**src/rtl/sprite_sched_pkg.sv**
```systemverilog
// Shared types for the sprite frame scheduler: command record, FSM encoding, clamp helpers.
package sprite_sched_pkg;

    localparam int X_W  = 11;
    localparam int Y_W  = 10;
    localparam int ID_W = 8;    // wide enough to hold any iCmdId for up to 256 slots

    localparam logic [1:0] ST_ACTIVE = 2'd0;
    localparam logic [1:0] ST_COMMIT = 2'd1;
    localparam logic [1:0] ST_BLANK  = 2'd2;

    typedef enum logic [1:0] {
        S_ACTIVE = ST_ACTIVE,
        S_COMMIT = ST_COMMIT,
        S_BLANK  = ST_BLANK
    } sched_state_t;

    typedef struct packed {
        logic [ID_W-1:0] id;
        logic [X_W-1:0]  x;
        logic [Y_W-1:0]  y;
        logic            vis;
    } sprite_cmd_t;

    function automatic logic [X_W-1:0] clamp_x(input logic [X_W-1:0] v, input logic [X_W-1:0] lim);
        return (v > lim) ? lim : v;
    endfunction

    function automatic logic [Y_W-1:0] clamp_y(input logic [Y_W-1:0] v, input logic [Y_W-1:0] lim);
        return (v > lim) ? lim : v;
    endfunction

endpackage

```
**src/rtl/sprite_sched_if.sv**
```systemverilog
// Sprite-update command channel between the SPI/PIC32 decoder (master) and the scheduler (slave).
interface sprite_sched_if
    import sprite_sched_pkg::*;
#(
    parameter int unsigned N_SPRITES = 4
);
    localparam int unsigned ID_BITS = $clog2(N_SPRITES);

    logic               iCmdValid;
    logic               oCmdReady;
    logic [ID_BITS-1:0] iCmdId;
    logic [X_W-1:0]     iCmdX;
    logic [Y_W-1:0]     iCmdY;
    logic               iCmdVis;

    modport master (
        output iCmdValid, iCmdId, iCmdX, iCmdY, iCmdVis,
        input  oCmdReady
    );

    modport slave (
        input  iCmdValid, iCmdId, iCmdX, iCmdY, iCmdVis,
        output oCmdReady
    );

endinterface

```
**src/rtl/sprite_cmd_fifo.sv**
```systemverilog
// Command FIFO for sprite updates; registered occupancy count drives full/empty.
module sprite_cmd_fifo
    import sprite_sched_pkg::*;
#(
    parameter int unsigned DEPTH = 4
) (
    input  logic        iCLK,
    input  logic        iRST_n,
    input  logic        push,
    input  sprite_cmd_t push_data,
    input  logic        pop,
    output sprite_cmd_t pop_data,
    output logic        full,
    output logic        empty
);

    localparam int unsigned AW = $clog2(DEPTH);

    sprite_cmd_t   mem [DEPTH];
    logic [AW-1:0] wr_ptr;
    logic [AW-1:0] rd_ptr;
    logic [AW:0]   count;
    logic          do_push;
    logic          do_pop;

    assign full     = (count == (AW+1)'(DEPTH));
    assign empty    = (count == '0);
    assign do_push  = push && !full;
    assign do_pop   = pop && !empty;
    assign pop_data = mem[rd_ptr];

    always_ff @(posedge iCLK or negedge iRST_n) begin
        if (!iRST_n) begin
            wr_ptr <= '0;
            rd_ptr <= '0;
            count  <= '0;
        end else begin
            if (do_push) wr_ptr <= wr_ptr + 1'b1;
            if (do_pop)  rd_ptr <= rd_ptr + 1'b1;
            case ({do_push, do_pop})
                2'b10:   count <= count + 1'b1;
                2'b01:   count <= count - 1'b1;
                default: ;
            endcase
        end
    end

    always_ff @(posedge iCLK) begin
        if (do_push) mem[wr_ptr] <= push_data;
    end

endmodule

```
**src/rtl/sprite_frame_scheduler.sv**
```systemverilog
// Tear-free sprite position/visibility scheduler: FIFO -> shadow -> active commit in vertical blanking.
// Optional SPRITE_SCHED_FRAME_CNT_EN adds oFrameCnt, a count of commit cycles.
module sprite_frame_scheduler
    import sprite_sched_pkg::*;
#(
    parameter int unsigned N_SPRITES  = 4,
    parameter int unsigned FIFO_DEPTH = 4,
    parameter int unsigned X_MAX      = 799,
    parameter int unsigned Y_MAX      = 479
) (
    input  logic                     iCLK,
    input  logic                     iRST_n,
    sprite_sched_if.slave            cmd,
    input  logic                     iEndFrame,
    input  logic                     iNewFrame,
    output logic [N_SPRITES*X_W-1:0] oX0,
    output logic [N_SPRITES*Y_W-1:0] oY0,
    output logic [N_SPRITES-1:0]     oVisible,
    output logic                     oCommit,
    output logic                     oCmdErr
`ifdef SPRITE_SCHED_FRAME_CNT_EN
    ,
    output logic [15:0]              oFrameCnt
`endif
);

    localparam logic [X_W-1:0] X_LIM = X_W'(X_MAX);
    localparam logic [Y_W-1:0] Y_LIM = Y_W'(Y_MAX);

    sched_state_t         state;
    sched_state_t         state_nxt;
    sprite_cmd_t          push_cmd;
    sprite_cmd_t          pop_cmd;
    logic                 fifo_full;
    logic                 fifo_empty;
    logic                 pop_valid;
    logic                 commit_any;

    logic [X_W-1:0]       shadow_x [N_SPRITES];
    logic [Y_W-1:0]       shadow_y [N_SPRITES];
    logic [N_SPRITES-1:0] shadow_v;
    logic [X_W-1:0]       act_x    [N_SPRITES];
    logic [Y_W-1:0]       act_y    [N_SPRITES];
    logic [N_SPRITES-1:0] act_v;
    logic [N_SPRITES-1:0] dirty;

    assign cmd.oCmdReady = !fifo_full;
    assign push_cmd      = '{id: ID_W'(cmd.iCmdId), x: cmd.iCmdX, y: cmd.iCmdY, vis: cmd.iCmdVis};
    assign pop_valid     = !fifo_empty && (state != S_COMMIT);

    sprite_cmd_fifo #(
        .DEPTH (FIFO_DEPTH)
    ) u_fifo (
        .iCLK      (iCLK),
        .iRST_n    (iRST_n),
        .push      (cmd.iCmdValid),
        .push_data (push_cmd),
        .pop       (pop_valid),
        .pop_data  (pop_cmd),
        .full      (fifo_full),
        .empty     (fifo_empty)
    );

    always_comb begin
        state_nxt = state;
        unique case (state)
            S_ACTIVE: if (iEndFrame) state_nxt = S_COMMIT;
            S_COMMIT: state_nxt = S_BLANK;
            S_BLANK: begin
                if (iEndFrame)      state_nxt = S_COMMIT;
                else if (iNewFrame) state_nxt = S_ACTIVE;
            end
            default:  state_nxt = S_ACTIVE;
        endcase
    end

    always_ff @(posedge iCLK or negedge iRST_n) begin
        if (!iRST_n) begin
            state      <= S_ACTIVE;
            dirty      <= '0;
            shadow_v   <= '0;
            act_v      <= '0;
            commit_any <= 1'b0;
            oCmdErr    <= 1'b0;
            for (int unsigned i = 0; i < N_SPRITES; i++) begin
                shadow_x[i] <= '0;
                shadow_y[i] <= '0;
                act_x[i]    <= '0;
                act_y[i]    <= '0;
            end
        end else begin
            state      <= state_nxt;
            commit_any <= (state == S_COMMIT) && (|dirty);
            if (state == S_COMMIT) begin
                for (int unsigned i = 0; i < N_SPRITES; i++) begin
                    if (dirty[i]) begin
                        act_x[i] <= shadow_x[i];
                        act_y[i] <= shadow_y[i];
                        act_v[i] <= shadow_v[i];
                    end
                end
                dirty <= '0;
            end else if (pop_valid) begin
                if (pop_cmd.id >= ID_W'(N_SPRITES)) begin
                    oCmdErr <= 1'b1;
                end else begin
                    for (int unsigned i = 0; i < N_SPRITES; i++) begin
                        if (pop_cmd.id == ID_W'(i)) begin
                            shadow_x[i] <= clamp_x(pop_cmd.x, X_LIM);
                            shadow_y[i] <= clamp_y(pop_cmd.y, Y_LIM);
                            shadow_v[i] <= pop_cmd.vis;
                            dirty[i]    <= 1'b1;
                        end
                    end
                end
            end
        end
    end

    // Output register: the active set reaches the pins one cycle after the commit cycle,
    // aligned with the oCommit pulse.
    always_ff @(posedge iCLK or negedge iRST_n) begin
        if (!iRST_n) begin
            oX0      <= '0;
            oY0      <= '0;
            oVisible <= '0;
            oCommit  <= 1'b0;
        end else begin
            for (int unsigned i = 0; i < N_SPRITES; i++) begin
                oX0[X_W*i +: X_W] <= act_x[i];
                oY0[Y_W*i +: Y_W] <= act_y[i];
            end
            oVisible <= act_v;
            oCommit  <= commit_any;
        end
    end

`ifdef SPRITE_SCHED_FRAME_CNT_EN
    always_ff @(posedge iCLK or negedge iRST_n) begin
        if (!iRST_n)                oFrameCnt <= '0;
        else if (state == S_COMMIT) oFrameCnt <= oFrameCnt + 16'd1;
    end
`endif

endmodule
```
**src/flat_wrapper.sv**
```systemverilog
// flat-port wrapper written by rule: the top's interface ports become plain ports
module sprite_frame_scheduler_flat import sprite_sched_pkg::*;
#(
    parameter int unsigned N_SPRITES  = 4,
    parameter int unsigned FIFO_DEPTH = 4,
    parameter int unsigned X_MAX      = 799,
    parameter int unsigned Y_MAX      = 479
)
  (iCLK, iRST_n, iEndFrame, iNewFrame, oX0, oY0, oVisible, oCommit, oCmdErr, cmd_iCmdValid, cmd_iCmdId, cmd_iCmdX, cmd_iCmdY, cmd_iCmdVis, cmd_oCmdReady);
  sprite_sched_if #(.N_SPRITES(N_SPRITES)) cmd_i ();
  input  logic iCLK;
  input  logic iRST_n;
  input  logic iEndFrame;
  input  logic iNewFrame;
  output logic [N_SPRITES*X_W-1:0] oX0;
  output logic [N_SPRITES*Y_W-1:0] oY0;
  output logic [N_SPRITES-1:0] oVisible;
  output logic oCommit;
  output logic oCmdErr;
  input wire logic [$bits(cmd_i.iCmdValid)-1:0] cmd_iCmdValid;
  input wire logic [$bits(cmd_i.iCmdId)-1:0] cmd_iCmdId;
  input wire logic [$bits(cmd_i.iCmdX)-1:0] cmd_iCmdX;
  input wire logic [$bits(cmd_i.iCmdY)-1:0] cmd_iCmdY;
  input wire logic [$bits(cmd_i.iCmdVis)-1:0] cmd_iCmdVis;
  output wire logic [$bits(cmd_i.oCmdReady)-1:0] cmd_oCmdReady;
  assign cmd_i.iCmdValid = cmd_iCmdValid;
  assign cmd_i.iCmdId = cmd_iCmdId;
  assign cmd_i.iCmdX = cmd_iCmdX;
  assign cmd_i.iCmdY = cmd_iCmdY;
  assign cmd_i.iCmdVis = cmd_iCmdVis;
  assign cmd_oCmdReady = cmd_i.oCmdReady;
  sprite_frame_scheduler #(.N_SPRITES(N_SPRITES), .FIFO_DEPTH(FIFO_DEPTH), .X_MAX(X_MAX), .Y_MAX(Y_MAX)) u_core (.iCLK(iCLK), .iRST_n(iRST_n), .cmd(cmd_i), .iEndFrame(iEndFrame), .iNewFrame(iNewFrame), .oX0(oX0), .oY0(oY0), .oVisible(oVisible), .oCommit(oCommit), .oCmdErr(oCmdErr));
endmodule
```
**config.mk**
```make
export PLATFORM = ihp-sg13g2
export DESIGN_NAME = sprite_frame_scheduler_flat
export DESIGN_NICKNAME = d
export VERILOG_FILES = /design/src/rtl/sprite_sched_pkg.sv /design/src/rtl/sprite_sched_if.sv /design/src/rtl/sprite_cmd_fifo.sv /design/src/rtl/sprite_frame_scheduler.sv /design/src/flat_wrapper.sv
export SDC_FILE = /design/constraint.sdc
export NUM_CORES = 1
export LEC_CHECK = 0
export ABC_CLOCK_PERIOD_IN_PS = 2100
export BUFFER_PORTS_ARGS = -buffer_cell sg13g2_buf_1
export CORE_MARGIN = 20
export CORE_UTILIZATION = 45
export CTS_CLUSTER_DIAMETER = 200
export DETAILED_ROUTE_END_ITERATION = 8
export PLACE_DENSITY = 0.73
export SETUP_SLACK_MARGIN = 0.05
export SYNTH_ARGS = -nofsm -noshare
export SYNTH_HDL_FRONTEND = slang
export SYNTH_SLANG_ARGS = --single-unit
```
**constraint.sdc**
```tcl
create_clock -name iCLK -period 2.1 [get_ports iCLK]
set_clock_uncertainty 0.05 [all_clocks]
set_input_delay 0.105 -clock iCLK [delete_from_list [all_inputs] [get_ports iCLK]]
set_output_delay 0.105 -clock iCLK [all_outputs]
set_load 0.01 [all_outputs]
```
==> results of run 1 <==
==> power breakdown <==
group | internal, mW | total [mW] | switching (mW)
logic | 2.71 | 5.15 | 2.44
clock network | 3.62 | 5.46 | 1.84
registers | 13.4 | 14.4 | 1.00
total | 19.7 | 25.0 | 5.29
==> worst max-delay path: cells and delay by family, from the launching register on <==
family	cells	cell delay (ns)
buf+inv	3	0.79
flops	1	0.31
simple gates	1	0.20
mux	1	0.19
compound gates	1	0.11
==> state kept, by name (all words and copies together) (netlist names), 4 cells and up <==
name,cells
u_core.shadow_x,40
u_core.oX0,40
u_core.dirty,4
u_core.u_fifo.mem,96
u_core.act_y,36
u_core.act_x,40
u_core.shadow_y,36
u_core.oVisible,4
u_core.oY0,36
u_core.shadow_v,4
u_core.act_v,4
==> synth_stat cells (all sizes together) <==
cell type / n / area (um^2)
nand4: 1 / 10.9
tielo: 1 / 7.26
a21o: 2 / 25.4
inv: 4 / 21.8
or2: 7 / 63.5
nor2: 26 / 236
nor4: 3 / 43.5
nand3: 5 / 45.4
nand3b: 3 / 38.1
dfrbpq: 351 / 17200
nand2: 60 / 439
mux2: 201 / 3660
nor3: 2 / 25.4
o21ai: 50 / 454
and2: 1 / 9.07
a21oi: 12 / 169
xor2: 3 / 43.5
nand2b: 5 / 50.8
nor2b: 3 / 30.8
tiehi: 1 / 7.26
buf: 52 / 809
mux4: 24 / 914
xnor2: 4 / 58.1
==> worst max path at each step <==
stage / slack (ns) / endpoint / start / cells past startpoint
after floorplan: 0.82 / u_core.shadow_v[0] / u_core.u_fifo.rd_ptr[0] / 6
after global placement: 0.34 / u_core.shadow_y[21] / u_core.u_fifo.rd_ptr[0] / 6
after detailed placement: 0.33 / u_core.shadow_y[21] / u_core.u_fifo.rd_ptr[0] / 6
after CTS: 0.30 / u_core.shadow_y[3] / u_core.u_fifo.rd_ptr[0] / 6
after global routing: 0.17 / u_core.shadow_y[3] / u_core.u_fifo.rd_ptr[0] / 6
final: 0.32 / u_core.shadow_y[3] / u_core.u_fifo.rd_ptr[0] / 6
==> cells by family after synthesis <==
kind of cell,synth area share
DFF,0.706
muxes,0.188
and+or+nand+nor,0.0408
AOI/OAI and AO/OA,0.0266
buffers and inverters,0.0341
xor gates and xnor gates,0.00417
other,0.000596
==> area by class of cell <==
cell class                 count  area, um^2
clock inverter                 1        5.44
sequential                   351       17200
tie                          105         762
clock buffer                  57        2390
fill                        2598       23900
timing repair buffer         243        2060
multi-input combinational    412        6310
inverter                       4        21.8
==> routing by layer <==
layer	part of all wire	GRT usage	vias to the layer above	routed length, um
Metal2	0.53	0.154	3117	19300
Metal5	0.00019	0	-	7
Metal1	-	-	3781	-
Metal4	0.0083	0	4	304
Metal3	0.46	0.108	52	16900
==> through the flow <==
step	power, mW	cells
4_1_cts	25.2	1173
3_5_place_dp	19.6	1088
5_1_grt	26.1	1173
6_report	25.0	1173
3_3_place_gp	19.5	1088
2_1_floorplan	18.2	924
==> run summary, run 1 <==
The minimum period implied by the final worst setup slack came out at 1.78 ns. The remaining design rule violation count came out at 0. The number of well-tap cells placed came out at 0. The post-route standard cell area excluding fillers is 28800 um^2. The length of the first detailed-routing pass in iterations came out at 4. The worst path arrival time came out at 1.91 ns. Counting stages on the worst path, the most repeated cell is buf_1. The number of nets still failing antenna checks after routing is 0. The floorplan die area is 74300 um^2. The largest net degree at the start of global routing is 9. The depth of the CTS H-tree is 3.

The initial utilization of the core area, before any placement, comes to 0.462. The average wire length per cell after detail routing came out at 31.1 um. The worst setup timing slack at the placement stage is 0.327 ns. The number of warnings printed during yosys synthesis came out at 1. The count of final max-slew check failures is 0. The number of setup violations in the final report came out at 0. The max-fanout violation count came to 0. The total wire length is 36500 um. The flow ran to the end, and the final reports show no timing, DRC or antenna violations. The power per standard cell area came out at 869 nW/um^2. The final-layout worst hold slack came out at 0.0608 ns.

The clock passes through at most 3 buffers. Leaving out fill and tap cells, the most frequent cell in the layout is dfrbpq_1. Walking the worst path, the cells encountered are buf_1, buf_1, buf_1, mux4_1, nor2_1, o21ai_1. The floorplan has 60 rows. After clock tree synthesis, the repair step resized 0 gates. The worst register-to-register path ends at u_core.shadow_y[3]. Of the available clock period, the critical path in the final layout requires 0.847. The slowest stage of the critical path belongs to the cell buf_1.

The share of cells above drive strength 1 came out at 0.0912. The wire-length estimate of the detail-placed layout is 27400 um. The launching element type of the critical path is a register.

Synthesis instantiated 35 different standard cells from the library. 120 I/O pins were placed. The worst register-to-register path has a depth of 6. The area of the placeable core came out at 52700 um^2. The tree is rooted in a buf_8. The flop-to-flop setup slack came out at 0.32 ns. The number of clock buffers added by TritonCTS is 53. The maximum frequency from static timing analysis came out at 562 MHz. The maximum fanout encountered on the critical timing path is 7.

Summed over all layers, the global routing overflow is 0. The via count is 6954. After the last flow step, the layout net total stands at 1199.

TritonCTS built the clock tree. In this run the critical register-to-register path is launched from u_core.u_fifo.rd_ptr[0]. The number of antenna violations at the first check in global routing came out at 0. STA classifies the critical path endpoint as a register. Setup repair after global routing left no endpoint under its margin. The worst path setup slack after routing came out at 0.321 ns. The instance area after placement is 25900 um^2. The number of antenna diodes in the final layout is 0. The cell area after synthesis is 24400 um^2. The width of the chip is 273 um. On the worst path, the slowest cell contributes a delay of 0.34 ns. The worst path required time is 2.23 ns. The die outline height came out at 273 um.

Once layout is complete, the utilization of the core stands at 0.546. The area added between synthesis and finish came out at 18.1%. The number of max-cap violations came out at 0. For this block, the initial DRC count from the detailed router was 287.

The part of the Yosys area used for sequential elements came out at 0.706. The setup TNS after final layout came out at 0 ns. The number of synthesized register bits came out at 351. In this run the post-CTS setup repair buffer count came out at 0. The class of the worst hold path is in -> async.

The mean instance size in the synthesized netlist is 29.7 um^2. The library cells used most frequently in the layout, excluding fill and tap cells, are dfrbpq_1, buf_1, mux2_1. At the pin with the least slew margin, the transition time is 0.407 ns. The final estimated routing congestion in global placement is 0.483. The peak supply drop is 7.28 mV.

The number of global-route vias before repair is 7732. The clock insertion delay at the later pin of the skew report is 0.32 ns. After clock tree synthesis, the clock-pin slew on the worst setup and hold paths is 0.03 ns. The mean number of vias per cell came out at 5.93.

The relative slew slack came out at 0.838. The number of hold buffers added after CTS came out at 27. Synthesis produced 821 cells.

The clock sink count came out at 351. The type of the setup path with the least slack is reg -> reg. The leakage component of the power came out at 1730 nW.

The wire length of the first global-routing pass came out at 55600 um. For this run, the total global-route usage over all layers was measured as 0.0644. The count of final hold-check violations came out at 0. Buffers placed on the I/O ports in this run total 110.
(Power assumes the default switching activity.)
==> run 2, diff against run 1 <==
Settings changed: ABC_CLOCK_PERIOD_IN_PS 2100 to 1800.
Clock period 2.1 ns to 1.8 ns, I/O delays scaled along.
==> run 2 against run 1 <==
Net effect:
- register-to-register slack got worse by 0.13 ns
- first-iteration DRC count fell by 19%
- critical path depth stayed put
- power is 18% higher
- sequential cell count unchanged
==> run summary, run 2 (synthesized netlist as in run 1, its figures left out) <==
The total congestion overflow after global routing is 0 (unchanged). The final estimated routing congestion in global placement was 0.483 (about the same). The number of cells on the worst hold path is 0. The worst hold path belongs to the class reg -> reg.

The master of the slowest instance on the critical path is mux4_1. The I/O pin count is 120 (unchanged). The worst setup path is of the reg -> reg kind. The total placed cells including tap cells is 1090 (+0.18%). The count of final hold-check violations came out at 0 (unchanged). The total setup buffers inserted after CTS came to 0 (unchanged). The detailed router's first-iteration violation count came out at 232 (-19%). The post-layout net count is 1201 (+0.17%). The clock sink count came out at 351 (unchanged). The peak supply drop came to 50.4 mV (+590%). The number of nets still failing antenna checks after routing is 0 (unchanged). The buffer type at the clock tree root is buf_8. The number of clock buffers inserted by TritonCTS is 53 (unchanged).

The number of buffers on the longest clock path came out at 3 (unchanged). The average wire length per cell after detail routing was 30.9 um (-0.67%). The depth of the CTS H-tree was 3 (unchanged). The length of the first detailed-routing pass in iterations came to 4 (unchanged). The total number of placement rows came out at 60 (unchanged). The flip-flop count of the largest register after layout came out at 96 (unchanged). The initial core utilization is 0.462 (unchanged). Broken down by cell family, the worst path's largest delay share belongs to multiplexers. The number of port buffers came out at 110 (unchanged). The placed wire-length estimate came out at 27600 um (+1.1%). The count of final max-slew check failures is 0 (unchanged). More flip-flops sit in one register than any other, and that register is u_core.u_fifo.mem. STA classifies the critical path startpoint as a register.

The via count was 7025 (+1.0%). The Metal4 wire length came out at 528 um (+74%). The worst path buffer plus inverter count came to 1 (-2). The slew at the pin closest to its max-slew limit came out at 0.453 ns (+0.0465 ns). Leaving out fill and tap cells, the most frequent cell in the layout is dfrbpq_1. The width of the chip is 273 um (unchanged). The clock tree from TritonCTS is built.

The maximum fanout encountered on the critical timing path is 8 (+1). The wire length of the first global-routing pass is 55900 um (+0.52%). The non-filler instance count after layout came out at 1175 (+0.17%). The share of cells above drive strength 1 came out at 0.102 (+0.0109). The minimum period implied by the final worst setup slack is 1.61 ns (-0.169 ns). The register clock-pin slew on the reported worst setup and hold paths is 0.03 ns (about the same).

The worst setup path is captured at a register. The maximum frequency from static timing analysis came out at 621 MHz (+10%). Walking the worst path, the cells encountered are buf_1, mux4_1, nor4_2, nor2_2, or2_1, mux2_2. The number of max-cap violations came out at 0 (unchanged). The number of cells traversed by the worst register-to-register path is 6 (unchanged).

In this run the critical register-to-register path is captured at u_core.shadow_x[37]. The setup TNS after final layout came out at 0 ns (unchanged). The post-route core utilization came to 0.549 (+0.00348). The number of antenna violations at the first check in global routing is 0 (unchanged).

The portion of the clock cycle consumed by the worst path in the final layout was 0.895 (+0.0474). The final-layout worst hold slack came out at 0.142 ns (+0.0816 ns). The area added between synthesis and finish came out at 18.8%. The Metal2 layer wirelength in the final routing came to 18600 um (-3.2%).

The number of global-route vias before repair is 7853 (+1.6%). The worst path arrival time was 1.76 ns (-0.15 ns). The number of setup violations in the final report came out at 0 (unchanged). The startpoint of the worst register-to-register path is u_core.u_fifo.rd_ptr[0]. The number of well-tap cells placed came out at 0 (unchanged). The aggregate global-route resource usage is 0.0643 (-0.000155). The instance area after placement is 26100 um^2 (+0.71%). The largest incremental delay on the critical path is 0.33 ns (about the same). The largest net degree at the start of global routing came to 9 (unchanged). Setup repair after global routing left no endpoint under its margin. The floorplan die area is 74300 um^2 (unchanged). The leakage component of the power is 1720 nW (-0.42%). The relative slew slack came to 0.819 (-0.0185). The max-fanout violation count is 0 (unchanged).

The remaining design rule violation count is 0 (unchanged). The clock insertion delay at the later pin of the skew report is 0.32 ns (about the same). In the layout the commonest cells are dfrbpq_1, mux2_1, buf_1.

The flow ran to the end, and the final reports show no timing, DRC or antenna violations. The startpoint of the worst hold path is u_core.commit_any. The total wire length is 36300 um (-0.50%). The area of the placeable core came to 52700 um^2 (unchanged). The worst path required time was 1.95 ns (-0.28 ns).

The antenna diode count is 0 (unchanged). The post-route standard cell area excluding fillers is 28900 um^2 (+0.64%). The die outline height came out at 273 um (unchanged).

The sum of Metal3 wire segment lengths after detailed routing came out at 17100 um (+1.3%). The flop-to-flop setup slack is 0.19 ns (-0.13 ns). The worst hold path terminates at u_core.oCommit. The power per standard cell area was 1010 nW/um^2 (+17%).

The mean number of vias per cell was 5.98 (+0.85%).
[run 2: how the worst max path moves through the flow]
stage	to	depth (start not counted)	startpoint	slack [ns]
floorplan	u_core.shadow_v[0]	6	u_core.u_fifo.rd_ptr[0]	0.52
global placement	u_core.shadow_x[36]	6	u_core.u_fifo.rd_ptr[0]	0.23
detailed placement	u_core.shadow_x[36]	6	u_core.u_fifo.rd_ptr[0]	0.17
CTS	u_core.shadow_y[21]	5	u_core.u_fifo.rd_ptr[0]	0.17
global route	u_core.shadow_y[21]	5	u_core.u_fifo.rd_ptr[0]	0.07
finish	u_core.shadow_x[37]	6	u_core.u_fifo.rd_ptr[0]	0.19
[run 2: where the power goes]
group	switching [mW]	total, mW	internal, mW
combinational	2.90	6.24	3.34
clock	2.17	6.39	4.22
sequential	1.16	16.7	15.6
[run 2: what timing repair did]
| item | in CTS | in global routing |
|---|---|---|
| resized for setup | 0 | 0 |
| hold buffers | 27 | 0 |
| hold endpoints to repair | 100 | 0 |
| endpoints found under the setup margin | 0 | 0 |
[run 2: worst register-to-register path: stages (launching register included)]
cell and delay [ns]:
dfrbpq_1 0.26, buf_1 0.31, mux4_1 0.33, nor4_2 0.15, nor2_2 0.08, or2_1 0.16
mux2_2 0.15
[run 2: through the flow]
| stage | setup WS [ns] | power, mW |
|---|---|---|
| floorplan | 0.521 | 21.3 |
| global placement | 0.227 | 22.9 |
| detailed placement | 0.171 | 23.2 |
| CTS | 0.171 | 29.6 |
| global route | 0.0689 | 30.6 |
| finish | 0.189 | 29.4 |
[run 2: area by class of cell]
class,count,area (um^2)
fillers,2574,23800
flip-flops and latches,351,17200
multi-input cells,412,6310
clock buffers,57,2390
repair buffers,245,2250
tie cells,105,762
inverters,4,21.8
clock inverters,1,5.44
[run 2: per-layer routing]
| metal | up-vias | share of wire | track usage |
|---|---|---|---|
| Metal4 | 0 | 0.015 | 0.000175 |
| Metal2 | 3163 | 0.51 | 0.151 |
| Metal1 | 3787 | - | - |
| Metal5 | - | 0 | 0 |
| Metal3 | 75 | 0.47 | 0.110 |
==> run 3, diff against run 2 <==
Settings changed: PLACE_DENSITY 0.73 to 0.66.
==> run 3 against run 2 <==
Net effect:
- sequential share of layout area up 0.13 points
- power down 0.44%
- wire length down 0.36%
- largest cell class unchanged
- first-iteration DRC count down 0.86%
- core utilization down 0.12 points
- setup slack about the same
- sequential cell count unchanged
- count of clock-buffer cells in the layout unchanged
- final cell count up 0.60%
- combinational power down 2%
==> run summary, run 3 (synthesized netlist as in run 1, its figures left out) <==
The die outline height came out at 273 um (unchanged). The maximum frequency from static timing analysis is 621 MHz (about the same). The most critical setup path has its startpoint at u_core.u_fifo.rd_ptr[0]. The final estimated routing congestion in global placement is 0.480 (-0.58%). The floorplan die area is 74300 um^2 (unchanged). The worst path arrival time came out at 1.76 ns (about the same). The number of global-route vias before repair is 7738 (-1.5%). The detailed router's first-iteration violation count came out at 230 (-0.86%).

STA classifies the critical path startpoint as a register. The number of clock buffers inserted by TritonCTS is 53 (unchanged). The number of setup violations in the final report is 0 (unchanged). The aggregate global-route resource usage was 0.0643 (about the same). The count of final max-slew check failures came out at 0 (unchanged). The clock tree from TritonCTS is built. The relative slew slack was 0.870 (+0.0507). The Metal2 layer wirelength in the final routing is 19000 um (+1.7%). The setup TNS after final layout came out at 0 ns (unchanged). The power per standard cell area is 1010 nW/um^2 (-0.22%). The clock insertion delay at the later pin of the skew report came to 0.32 ns (about the same). The width of the chip is 273 um (unchanged). The leakage component of the power is 1720 nW (about the same).

The minimum period implied by the final worst setup slack came out at 1.61 ns (-0.0000330 ns). The depth of the CTS H-tree came to 3 (unchanged). The worst setup timing slack at the placement stage was 0.202 ns (+0.0310 ns).

The post-layout net count came out at 1208 (+0.58%). The post-cts repair resize count came out at 0 (unchanged). The clock sink count came out at 351 (unchanged).

The area added between synthesis and finish came out at 18.6%. The library cell used most frequently in the layout, excluding fill and tap cells, is dfrbpq_1. The length of the first detailed-routing pass in iterations came out at 4 (unchanged). The total wire length came out at 36200 um (-0.36%). Walking the worst path, the cells encountered are buf_2, buf_4, mux4_1, a21oi_2, nor2_2, or2_1, mux2_2.

The share of cells above drive strength 1 came out at 0.101 (-0.00145). The peak supply drop was 9.22 mV (-82%). Setup repair after global routing left no endpoint under its margin. The number of max-cap violations is 0 (unchanged). In this run the most critical hold path is launched from cmd_iCmdValid.

The highest layer used for signal routing is Metal4. The maximum fanout encountered on the critical timing path came out at 8 (unchanged). The slew at the pin closest to its max-slew limit is 0.326 ns (-0.127 ns).

The run finished with clean final reports. The remaining design rule violation count is 0 (unchanged). The total congestion overflow after global routing came to 0 (unchanged). The worst path setup slack after routing is 0.190 ns (+0.0000330 ns). The largest net degree at the start of global routing came out at 9 (unchanged). The worst path required time is 1.95 ns (about the same).

The initial core utilization is 0.462 (unchanged). The antenna diode count came to 0 (unchanged). u_core.u_fifo.mem holds more flip-flops than any other register.

The flip-flop count of the largest register after layout came to 96 (unchanged). The instance area after placement is 26100 um^2 (-0.18%). The number of nets still failing antenna checks after routing came out at 0 (unchanged). The largest incremental delay on the critical path is 0.31 ns (-0.02 ns). The portion of the clock cycle consumed by the worst path in the final layout is 0.895 (about the same). The via count was 6969 (-0.80%). The sum of Metal3 wire segment lengths after detailed routing came out at 17000 um (-0.77%). The number of well-tap cells placed came out at 0 (unchanged). In this run the worst hold path is classified as in -> reg. STA classifies the critical path endpoint as a register.

The area of the placeable core is 52700 um^2 (unchanged). The mean number of vias per cell came to 5.90 (-1.4%). The Metal4 wire length is 213 um (-60%). The number of hold buffers added after CTS is 26 (-3.7%). The number of port buffers is 110 (unchanged).

The number of cells on the worst hold path came out at 4 (+4). The total setup buffers inserted after CTS came out at 0 (unchanged). The number of cells traversed by the worst register-to-register path was 7 (+1). The placed wire-length estimate came out at 27700 um (about the same). The tree is rooted in a buf_8. The type of the setup path with the least slack is reg -> reg. The total number of placement rows is 60 (unchanged). The library cells used most frequently in the layout, excluding fill and tap cells, are dfrbpq_1, buf_1, mux2_1.

The wire length of the first global-routing pass is 55600 um (-0.58%). The number of fill cells in the layout was 2603 (+1.1%). The max-fanout violation count is 0 (unchanged).

The I/O pin count is 120 (unchanged). The number of buffers on the longest clock path was 3 (unchanged). The post-route standard cell area excluding fillers came out at 28900 um^2 (-0.22%).

The average wire length per cell after detail routing is 30.6 um (-0.95%). The count of final hold-check violations is 0 (unchanged). On the critical path, the stage with the largest delay is an instance of mux4_1. The number of antenna violations at the first check in global routing is 0 (unchanged). The register clock-pin slew on the reported worst setup and hold paths is 0.03 ns (about the same). The startpoint identified for the worst register-to-register timing path is u_core.u_fifo.rd_ptr[0].
-- run 3: final timing paths --
path / slack (ns) / endpoint
max in group asynchronous: 1.15 / u_core.act_y[34]
worst min register to register: 0.15 / u_core.oY0[37]
worst min-delay path: 0.05 / u_core.u_fifo.count[1]
min in group asynchronous: 0.11 / u_core.shadow_x[7]
worst max-delay path: 0.19 / u_core.shadow_x[35]
worst max register to register: 0.19 / u_core.shadow_x[35]
-- run 3: area by class of cell --
| cell class | instances | area, um^2 | share of cell area |
|---|---|---|---|
| Tie cell | 105 | 762 | 0.0264 |
| Sequential cell | 351 | 17200 | 0.596 |
| Clock buffer | 57 | 2390 | 0.0828 |
| Multi-Input combinational cell | 412 | 6310 | 0.219 |
| Clock inverter | 1 | 5.44 | 0.000189 |
| Timing Repair Buffer | 252 | 2180 | 0.0757 |
| Inverter | 4 | 21.8 | 0.000754 |
-- run 3: metrics by stage --
step	power, mW	utilization	hold slack (ns)	instances
global placement	22.9	0.494	0.141	1098
detailed placement	23.1	0.494	0.149	1098
finish	29.2	0.548	0.0494	1182
global route	30.5	0.548	0.0242	1182
CTS	29.5	0.548	0.0260	1182
floorplan	21.3	-	0.130	924
-- run 3: routing by layer --
metal | GRT usage | up-vias
Metal3 | 0.108 | 28
Metal2 | 0.154 | 3142
Metal5 | 0 | -
Metal1 | - | 3799
Metal4 | 0 | 0
-- run 3: critical path, delay by kind of cell, from the launching register on --
kind	cells	cell delay, ns
muxes	2	0.46
buffers and inverters	2	0.37
and+or+nand+nor	2	0.27
DFF	1	0.21
AOI/OAI and AO/OA	1	0.12
-- run 3: power by group --
| group | internal (mW) | switching (mW) |
|---|---|---|
| Sequential | 15.6 | 1.14 |
| Combinational | 3.24 | 2.90 |
| Clock | 4.22 | 2.15 |
| Total | 23.0 | 6.19 |
